File: src/rtl/pc_stack.sv
// Clocked program counter with a return-address stack for call/ret and sticky error flag.
// Optional PC-relative branch (relPC/offset) is built when PC_REL_BRANCH_EN is defined.
module pc_stack #(
  parameter int ADDR_W      = 6,
  parameter int STACK_DEPTH = 4,
  parameter int RESET_VEC   = 0,
  localparam int DW         = $clog2(STACK_DEPTH + 1)
) (
  input  logic              clk,
  input  logic              rst,
  input  logic              en,
  input  logic              loadPC,
  input  logic              incPC,
  input  logic              callPC,
  input  logic              retPC,
`ifdef PC_REL_BRANCH_EN
  input  logic              relPC,
  input  logic [ADDR_W-1:0] offset,
`endif
  input  logic [ADDR_W-1:0] address,
  output logic [ADDR_W-1:0] execadd,
  output logic [DW-1:0]     stackDepth,
  output logic              stackFull,
  output logic              stackEmpty,
  output logic              errFlag
);

  localparam int AW = (STACK_DEPTH > 1) ? $clog2(STACK_DEPTH) : 1;
  localparam logic [DW-1:0]     FULL_D = DW'(STACK_DEPTH);
  localparam logic [DW-1:0]     ONE_D  = DW'(1);
  localparam logic [ADDR_W-1:0] ONE_A  = ADDR_W'(1);

  logic [ADDR_W-1:0] r_pc;
  logic [DW-1:0]     r_depth;
  logic              r_err;
  logic [ADDR_W-1:0] r_stack [STACK_DEPTH];

  logic [ADDR_W-1:0] w_pc_nxt;
  logic [ADDR_W-1:0] w_pc_inc;
  logic [DW-1:0]     w_top;
  logic              w_push;
  logic              w_pop;
  logic              w_err;
  logic              w_full;
  logic              w_empty;

  assign w_full   = (r_depth == FULL_D);
  assign w_empty  = (r_depth == '0);
  assign w_pc_inc = r_pc + ONE_A;
  assign w_top    = r_depth - ONE_D;

  // Strobe priority: ret > call > rel > load > inc. Faulting call/ret leave the PC untouched.
  always_comb begin
    w_pc_nxt = r_pc;
    w_push   = 1'b0;
    w_pop    = 1'b0;
    w_err    = 1'b0;
    if (retPC) begin
      if (w_empty) w_err = 1'b1;
      else begin
        w_pop    = 1'b1;
        w_pc_nxt = r_stack[w_top[AW-1:0]];
      end
    end else if (callPC) begin
      if (w_full) w_err = 1'b1;
      else begin
        w_push   = 1'b1;
        w_pc_nxt = address;
      end
`ifdef PC_REL_BRANCH_EN
    end else if (relPC) begin
      w_pc_nxt = r_pc + offset;
`endif
    end else if (loadPC) begin
      w_pc_nxt = address;
    end else if (incPC) begin
      w_pc_nxt = w_pc_inc;
    end
  end

  always_ff @(posedge clk or posedge rst) begin
    if (rst) begin
      r_pc    <= ADDR_W'(RESET_VEC);
      r_depth <= '0;
      r_err   <= 1'b0;
    end else if (en) begin
      r_pc <= w_pc_nxt;
      if (w_push)     r_depth <= r_depth + ONE_D;
      else if (w_pop) r_depth <= w_top;
      if (w_err)      r_err   <= 1'b1;
    end
  end

  // Stack storage needs no reset; only entries below r_depth are ever read.
  always_ff @(posedge clk) begin
    if (en && w_push) r_stack[r_depth[AW-1:0]] <= w_pc_inc;
  end

  assign execadd    = r_pc;
  assign stackDepth = r_depth;
  assign stackFull  = w_full;
  assign stackEmpty = w_empty;
  assign errFlag    = r_err;

endmodule

File: config.mk
export PLATFORM = ihp-sg13g2
export DESIGN_NAME = pc_stack
export DESIGN_NICKNAME = d
export VERILOG_FILES = /design/src/rtl/pc_stack.sv
export SDC_FILE = /design/constraint.sdc
export NUM_CORES = 1
export LEC_CHECK = 0
export BUFFER_PORTS_ARGS = -buffer_cell sg13g2_buf_4
export CAP_MARGIN = 0
export CELL_PAD_IN_SITES_DETAIL_PLACEMENT = 1
export CELL_PAD_IN_SITES_GLOBAL_PLACEMENT = 2
export CORE_MARGIN = 17
export CORE_UTILIZATION = 43
export CTS_CLUSTER_SIZE = 8
export DETAILED_ROUTE_END_ITERATION = 12
export PLACE_DENSITY = 0.85
export SLEW_MARGIN = 0
export SYNTH_ARGS = -nofsm -noshare
export SYNTH_HDL_FRONTEND = slang
export SYNTH_SLANG_ARGS = --single-unit
export TNS_END_PERCENT = 30
File: constraint.sdc
create_clock -name clk -period 1.5 [get_ports clk]
set_input_delay 0.3 -clock clk [delete_from_list [all_inputs] [get_ports clk]]
set_output_delay 0.3 -clock clk [all_outputs]
set_load 0.01 [all_outputs]
; Word-level counts from Yosys, hierarchy flattened
; Memories as Yosys holds them, arrays and structs flattened.
; Index checks and enable logic that the tools add are counted.
[word_totals]
elab_cells = 36
regBits = 10
out_inout_bits = 12
memories = 1
input_bits = 13
mem_bits_rw = 24
[memory_table]
columns = memory, depth, word_bits, read_ports, rd_ports_with_merged_regs, wr, line_no
row1 = r_stack, 4, 6, 1, 0, 1, 36  ; logic [ADDR_W-1:0] r_stack [STACK_DEPTH];
[op_classes]
n_eq_ne = 3
n_mux = 19
addsub = 3
n_reduce_logical = 7
[op_table]
columns = cell, n
row1 = $mux W6, 6
row2 = $mux W1, 11
row3 = $add A6 B1 Y6 const B, 1
row4 = $mux W3, 2
row5 = $reduce_and A2 Y1, 2
row6 = $reduce_and A4 Y1, 1
row7 = $reduce_bool A4 Y1, 1
row8 = $add A3 B1 Y3 const B, 1
row9 = $eq A3 B3 Y1 const B, 1
row10 = $logic_not A3 Y1, 1
row11 = $ne A3 B3 Y1 const B, 1
row12 = $sub A3 B1 Y3 const B, 1
row13 = $ne A2 B2 Y1 const B, 1
row14 = $reduce_bool A2 Y1, 1
row15 = $logic_and A1 B1 Y1, 1

; Logic depth before layout (Yosys ltp)
; Gate-level depths: netlist of run 1.
[depth]
ltp_word = 7
ltp_mapped = 7
mapped_depth_nobuf = 5

; Worst setup path after synthesis of run 1
; No wires, ideal clock.
[synth_timing]
path_type = input-to-reg
start = input port retPC
end = memory r_stack[1][2]
cell_stages = 7
setup_time_ns = 0.123
t_required_ns = 1.377
n_path_buf = 2
setup_slack_ns = 0.461
arrival_ns = 0.916
path_cell_list = buf_8 nand3b_1 nor2_2 and2_2 buf_8 nor2_2 a21oi_2
[synth_via]
elab_chain_cells = 4
[synth_lines]
columns = item, line_no
row1 = start: declaration, 15  ; input logic retPC,
row2 = $mux W1, 58  ; if (retPC) begin
row3 = $logic_and A1 B1 Y1, 96  ; if (en && w_push) r_stack[r_depth[AW-1:0]] <= w_pc_inc;
row4 = $mux W1, 96
row5 = $mux W1 (implied by the code), 96
row6 = end: declaration, 36
; Every way passes these cells.

; Worst setup path in the final report of run 1
[layout_timing]
start = register r_pc[0], in the netlist execadd[0]
end = memory r_stack[3][5]
[layout_via]
elab_chain_cells = 1
[layout_lines]
columns = item, line_no
row1 = start: declaration, 33  ; logic [ADDR_W-1:0] r_pc;
row2 = start signal: assignment, 83  ; r_pc <= ADDR_W'(RESET_VEC);
row3 = start signal: assignment, 87  ; r_pc <= w_pc_nxt;
row4 = $add A6 B1 Y6, 49  ; assign w_pc_inc = r_pc + ONE_A;
; Every way passes these cells.

==> results.yml, run 1 <==
outcome:
  status: "finished clean"
yosys:
  synth_comb_area_leader: "simple AND/OR/NAND/NOR gates"
  yosys.area_share.simple_pct: 17.3
  synth_top_area_cell: "dfrbpq_1"
  synth_top_area_share_pct: 48.6
  synth_compound_area_share_pct: 13.1
  synth_seq_area_share_pct: 48.6
  synthTopCellsByArea: "dfrbpq_1, mux4_1, a21oi_1"
  ys_warn_count: 1
  syn_area_um2: 3430
  synth_seq_cells: 34
  synth_flop_cell: "dfrbpq_1"
  syn-instance-count: 185
  avgSynthCellArea_um2: 18.5
  ys_types: 32
  synth-xor-area-share_pct: 2.54
  synthMuxAreaShare_pct: 9.85
sta:
  worst-slew-pin-transition_ps: 300
  hold_viol_final: 0
  fmax_mhz: 844
  setup_violations: 0
  relSlewSlack_pct: 88.0
  skew_ps: 3.32
  rsz0062_at_grt: "no"
  drv_slew: 0
  fin_setup_tns_ps: 0
  timing.final.crit_period_ps: 1190
  drv_fanout: 0
  period_share_pct: 79.0
die:
  dieWidth_um: 123
  io_pins: 25
  dieHeight_um: 123
  rows: 23
  coreArea_um2: 7720
  taps: 0
  start_util_pct: 44.4
  die_area_um2: 15200
placed_design:
  io_buffer_count: 24
  post-dp-hpwl_um: 5240
  gp_congestion: 0.481
power:
  p_leak_uw: 0.229
  power_density_nw_per_um2: 882
  peakVddDrop_uv: 4860
global_route:
  grt-ovfl-total: 0
  grt.total_usage_pct: 6.49
  antenna_found_initial: 0
  grt_pass1_wl_um: 10900
  grt_pass1_vias: 1652
  grt_max_degree: 9
clocking:
  tritoncts: "built"
  clock-sinks: 34
  clockBufferDepth: 2
  root_buffer: "buf_4"
  h-tree-depth: 3
  ctsHoldBuffers: 0
  cts_buffers: 9
  clkTransAtPathRegs_ps: 40
  insertion_delay_ps: 220
  cts_setup_buffers: 0
  cts_resized: 0
worst_hold_path:
  min_to: "errFlag"
  holdPathStages: 1
  min_from: "errFlag"
  worstHoldPathType: "reg -> reg"
critical_path:
  cp.required_ps: 1600
  crit_path_start_kind: "flop"
  rr_worst_depth: 4
  worstPathArrival_ps: 1280
  rr_startpoint: "execadd[0]"
  critPathMaxFanout: 7
  crit_type: "reg -> reg"
  cp-end-kind: "flop"
  r2r_end: "r_stack[3][5]"
  rrSetupSlack_ps: 310
layout:
  antenna_cells: 0
  nets: 259
  area_growth_pct: 16.7
  final_cell_mix: "buf_4, dfrbpq_1, tiehi"
  fin_util_pct: 51.8
  drive_gt1_share_pct: 21.6
routing:
  wire_per_inst_um: 26.7
  vias: 1466
  first_pass_iters: 4
  drt-total-wl_um: 6690
  routed_via_density: 5.86
  drt-initial-drc-count: 96
  drtAntennaViolNets: 0
  drc: 0
run:
  cap_violations: 0
## routing by layer
layer	vias to the layer above	global-route usage (%)	routed length [um]
Metal1	772	-	-
Metal2	678	16.8	3690
Metal3	16	9.89	2850
Metal4	0	0.216	143
Metal5	-	0	0
## sequential cells by signal, summed over array words and instances, names as in the netlist
name / count
r_stack: 24
execadd: 6
stackDepth: 3
errFlag: 1
## cell type report
class                   count  area (um^2)
multi-input cells         127         1470
clock inverters             6         32.7
flip-flops and latches     34         1670
fillers                   528         3720
inverters                  10         54.4
repair buffers             40          475
clock buffers               9          131
tie cells                  24          174
## critical path, stage by stage, from the launching register on
cell,delay (ps)
dfrbpq_1,290
nand3_1,170
nor3_2,190
xnor2_1,290
a21oi_1,120
## worst max path at each step
stage | slack [ps] | startpoint | end
2_1_floorplan | 460 | retPC | r_stack[1][2]
3_3_place_gp | 230 | retPC | r_stack[3][5]
3_5_place_dp | 190 | retPC | r_stack[3][1]
4_1_cts | 290 | execadd[1] | r_stack[0][5]
5_1_grt | 180 | execadd[1] | r_stack[0][5]
6_report | 310 | execadd[0] | r_stack[3][5]
## logic make-up after synthesis
group,Yosys count
other,1
muxes,12
DFF,34
AOI/OAI and AO/OA,45
xor gates and xnor gates,6
buffers and inverters,23
and+or+nand+nor,64
## synth_stat cells (2+ instances only)
cell type / number
dfrbpq_1: 34
a21oi_1: 23
nor2_1: 23
o21ai_1: 13
inv_1: 10
buf_8: 7
a21oi_2: 6
mux2_1: 6
mux4_1: 6
nand2_1: 6
nor2_2: 6
and2_1: 5
nand3_1: 5
nor3_2: 4
xnor2_1: 4
buf_4: 3
nand2b_1: 3
a22oi_1: 2
buf_2: 2
nand3b_1: 2
nand4_1: 2
nor3_1: 2
xor2_1: 2
## metrics by stage
stage | instances | hold slack [ps] | setup slack (ps) | power [uW] | area [um^2]
after detailed placement | 235 | 278 | 186 | 3090 | 3840
final | 250 | 286 | 315 | 3530 | 4000
after floorplan | 208 | 281 | 461 | 2730 | 3590
after CTS | 250 | 276 | 287 | 3560 | 4000
after global routing | 250 | 269 | 178 | 3740 | 4000
after global placement | 235 | 280 | 231 | 3050 | 3840
## power breakdown
group          switching (uW)  internal (uW)
combinational             524            546
clock                     227            232
sequential                214           1780
total                     965           2560
Note: power is estimated with default switching activity, not from simulation.
==> inputs of run 2 (changes only) <==
CORE_UTILIZATION = 40   (was 43)
PLACE_DENSITY = 0.8   (was 0.85)
clock period = 1.1 ns   (was 1.5 ns; I/O delays follow)
==> run 2 against run 1 <==
  * Register-to-register slack got worse by 230 ps
  * Die area increased by 5.4%
  * Clock skew increased by 2.6 ps
  * Total power increased by 40%
  * Worst setup slack got worse by 270 ps
  * Global-route usage decreased by 0.33 points
  * Critical path type is now reg -> out
==> results.yml, run 2 (synthesized netlist as in run 1, its figures left out) <==
clocking:
  cts_buffers: 9
  ctsHoldBuffers: 0
  tritoncts: "built"
  insertion_delay_ps: 230
  clkTransAtPathRegs_ps: 40
  h-tree-depth: 3
  clock-sinks: 34
  root_buffer: "buf_4"
  clockBufferDepth: 2
global_route:
  grt_max_degree: 9
  antenna_found_initial: 0
  grt_pass1_vias: 1663
  grt.total_usage_pct: 6.16
  grt-ovfl-total: 0
  grt_pass1_wl_um: 10500
critical_path:
  critPathMaxFanout: 6
  rr_startpoint: "stackDepth[1]"
  r2r_end: "r_stack[0][1]"
  crit_slowest_cell: "dfrbpq_2"
  cp-end-kind: "primary output"
  max_stage_delay_ps: 220
  cp.required_ps: 880
  crit_path_start_kind: "flop"
  crit_chain: "or2_2 > nor2_1 > buf_4"
  rr_worst_depth: 5
  rrSetupSlack_ps: 80
  crit_type: "reg -> out"
  worstPathArrival_ps: 840
die:
  io_pins: 25
  coreArea_um2: 8010
  taps: 0
  die_area_um2: 16000
  rows: 23
  start_util_pct: 42.8
  dieWidth_um: 127
  dieHeight_um: 127
layout:
  layout_commonest_cell: "buf_4"
  final_cell_mix: "buf_4, dfrbpq_1, tiehi"
  drive_gt1_share_pct: 25.8
  regArea_um2: 1670
  area_growth_pct: 23.1
  fillCellCount: 541
  antenna_cells: 0
  largest_reg_flops: 24
  nets: 273
  multi_input_area_um2: 1470
sta:
  timing.final.crit_period_ps: 1060
  setup_violations: 0
  period_share_pct: 96.3
  drv_fanout: 0
  fin_setup_tns_ps: 0
  hold_slack_ps: 218
  hold_viol_final: 0
  skew_ps: 5.90
  rsz0062_at_grt: "yes"
  relSlewSlack_pct: 91.0
  worst-slew-pin-transition_ps: 226
  drv_slew: 0
  fmax_mhz: 944
routing:
  wire_per_inst_um: 25.3
  drt-total-wl_um: 6670
  drtAntennaViolNets: 0
  first_pass_iters: 4
  drc: 0
  routed_via_density: 5.70
  vias: 1504
  drt-initial-drc-count: 29
run:
  cap_violations: 0
power:
  peakVddDrop_uv: 7580
  p_leak_uw: 0.238
  power_density_nw_per_um2: 1170
placed_design:
  post-dp-hpwl_um: 5290
  io_buffer_count: 24
  gp_congestion: 0.436
outcome:
  status: "finished clean"
worst_hold_path:
  worstHoldPathType: "in -> async"
run 2: cell count changes in the layout (fill, tap and decap cells not counted), sizes merged:
cell  change
buf      +14
run 2: worst max path at each step:
stage | startpoint | depth (start not counted) | slack [ps] | endpoint
3_5_place_dp | retPC | 7 | -10 | r_stack[2][4]
5_1_grt | stackDepth[1] | 3 | -20 | stackFull
6_report | stackDepth[1] | 3 | 40 | stackFull
3_3_place_gp | callPC | 7 | 20 | r_stack[3][5]
4_1_cts | stackDepth[1] | 5 | 4 | execadd[0]
2_1_floorplan | stackDepth[2] | 6 | 130 | execadd[1]
run 2: layout make-up:
| class | count | area share [%] |
|---|---|---|
| Sequential cell | 34 | 39.6 |
| Multi-Input combinational cell | 127 | 34.8 |
| Timing Repair Buffer | 54 | 16.4 |
| Tie cell | 24 | 4.13 |
| Clock buffer | 9 | 3.10 |
| Inverter | 10 | 1.29 |
| Clock inverter | 6 | 0.774 |
run 2: through the flow:
step | utilization [%] | std cells | area (um^2) | total power, uW | worst slack, ps
after floorplan | - | 208 | 3590 | 3720 | 135
after global placement | 50.3 | 249 | 4030 | 4240 | 23.2
after detailed placement | 50.3 | 249 | 4030 | 4290 | -9.91
after CTS | 52.5 | 264 | 4200 | 4950 | 3.53
after global routing | 52.6 | 264 | 4220 | 5220 | -17.1
final | 52.6 | 264 | 4220 | 4930 | 41.1
run 2: power by group:
group / switching (uW) / internal, uW
Sequential: 230 / 2440
Combinational: 782 / 842
Clock: 322 / 316
Total: 1330 / 3590
run 2: layer usage:
metal	part of all wire (%)	wire length, um	vias up	GRT usage, %
Metal5	0	0	-	0
Metal4	1.7	115	0	0
Metal3	46	3050	18	9.74
Metal2	53	3500	690	15.6
Metal1	-	-	796	-
run 2: repair_timing:
| item | in CTS | in global routing |
|---|---|---|
| resized for setup | 3 | 4 |
| setup buffers | 0 | 0 |
| endpoints found under the setup margin | 2 | 8 |
run 2: worst max-delay path: cells and delay by family (launching register included):
family | cells | cell delay (ps)
flip-flops | 1 | 220
buffers and inverters | 1 | 120
AND/OR/NAND/NOR | 2 | 270
==> inputs of run 3 (changes only) <==
SETUP_SLACK_MARGIN = 0.1   (was default)
==> run 3 against run 2 <==
  * Register-to-register slack improved by 50 ps
  * Fmax rose by 6.9%
  * Combinational power is 13% higher
  * Count of clock-buffer cells in the layout unchanged
  * Sequential cell count is the same
  * Clock power about the same
  * Die area did not move
  * Via count up 2.8%
  * First-iteration DRC count up 97%
  * Non-clock buffer count increased by 8
  * Largest cell class unchanged
  * Core utilization increased by 2.2 points
  * Final cell count increased by 3.0%
==> results.yml, run 3 (synthesized netlist as in run 1, its figures left out) <==
outcome:
  status: "finished clean"
placed_design:
  io_buffer_count: 24
  dpl.cell_count: 249
  gp_congestion: 0.436
  post-dp-hpwl_um: 5290
  pre_cts_ws_ps: -9.91
  placed_area_um2: 4030
routing:
  drc: 0
  wire_per_inst_um: 24.8
  vias: 1546
  drt-initial-drc-count: 57
  routed_via_density: 5.68
  drt-total-wl_um: 6760
  first_pass_iters: 4
  drtAntennaViolNets: 0
global_route:
  grt.total_usage_pct: 6.19
  grt_pass1_vias: 1681
  grt_pass1_wl_um: 10600
  grt_max_degree: 9
  grt-ovfl-total: 0
  antenna_found_initial: 0
power:
  peakVddDrop_uv: 6870
  power_uw: 5140
  p_leak_uw: 0.228
  power_density_nw_per_um2: 1170
sta:
  fmax_mhz: 1010
  rsz0062_at_grt: "yes"
  relSlewSlack_pct: 91.3
  drv_fanout: 0
  finalWorstSetupSlack_ps: 110
  drv_slew: 0
  setup_violations: 0
  period_share_pct: 90.0
  worst-slew-pin-transition_ps: 218
  skew_ps: 7.17
  hold_viol_final: 0
  timing.final.crit_period_ps: 990
layout:
  largest_reg_flops: 24
  nets: 281
  area_growth_pct: 28.3
  final_cell_mix: "buf_4, dfrbpq_1, tiehi"
  layout_commonest_cell: "buf_4"
  layoutNonFillerInstCount: 272
  stdcell_area_um2: 4400
  drive_gt1_share_pct: 29.8
  antenna_cells: 0
critical_path:
  crit_type: "reg -> out"
  cp-end-kind: "primary output"
  worstPathArrival_ps: 770
  critPathMaxFanout: 4
  cp.required_ps: 880
  crit_path_start_kind: "flop"
worst_hold_path:
  worstHoldPathType: "in -> async"
die:
  taps: 0
  coreArea_um2: 8010
  dieWidth_um: 127
  io_pins: 25
  die_area_um2: 16000
  rows: 23
  dieHeight_um: 127
  start_util_pct: 42.8
clocking:
  root_buffer: "buf_4"
  clock-sinks: 34
  h-tree-depth: 3
  clkTransAtPathRegs_ps: 40
  insertion_delay_ps: 230
  tritoncts: "built"
  cts_buffers: 9
  clockBufferDepth: 2
  ctsHoldBuffers: 0
run:
  cap_violations: 0
-- run 3: cell count changes in the layout (fill, tap and decap cells not counted), moves of 2 or more --
cell,change
nor2_2,+2
dfrbpq_2,+3
buf_4,+2
dfrbpq_1,-3
nor2_1,-2
buf_8,+3
-- run 3: cell type report --
type | count | area, um^2
Timing Repair Buffer | 62 | 853
Fill cell | 537 | 3610
Sequential cell | 34 | 1670
Multi-Input combinational cell | 127 | 1480
Clock inverter | 6 | 32.7
Inverter | 10 | 54.4
Tie cell | 24 | 174
Clock buffer | 9 | 131
-- run 3: final timing paths --
kind	slack [ps]	start	cells after the start	endpoint
worst min register to register	290	errFlag	1	errFlag
min in group clk	290	en	3	errFlag
worst min-delay path	220	rst	2	execadd[3]
worst max-delay path	110	stackDepth[1]	3	stackFull
max in group asynchronous	660	rst	3	errFlag
worst max register to register	130	stackDepth[2]	6	execadd[5]
-- run 3: report_power, final --
group          switching (uW)  total, uW  internal (uW)
registers                 227       2670           2440
logic                     821       1830           1010
clock network             322        638            316
total                    1370       5140           3770
-- run 3: timing repair --
action | CTS | global route
pin swaps | 1 | 9
hold endpoints to repair | 0 | 0
gates resized for setup | 12 | 14
setup buffers | 2 | 6
endpoints found under the setup margin | 14 | 20
-- run 3: metrics by stage --
stage               hold slack, ps  util, %  setup TNS [ps]
finish                         218     54.9               0
CTS                            205     53.4               0
global route                   193     54.9               0
global placement               277     50.3               0
detailed placement             281     50.3           -19.7
floorplan                      281        -               0
-- run 3: worst max-delay path: stages, from the launching register on --
cell	delay [ps]
dfrbpq_2	200
or2_2	170
nor2_2	70
buf_4	100
-- run 3: per-layer routing --
| metal | vias up | wire length, um | track usage (%) |
|---|---|---|---|
| Metal4 | 0 | 84 | 0 |
| Metal5 | - | 0 | 0 |
| Metal3 | 18 | 3110 | 9.78 |
| Metal1 | 813 | - | - |
| Metal2 | 715 | 3570 | 15.7 |
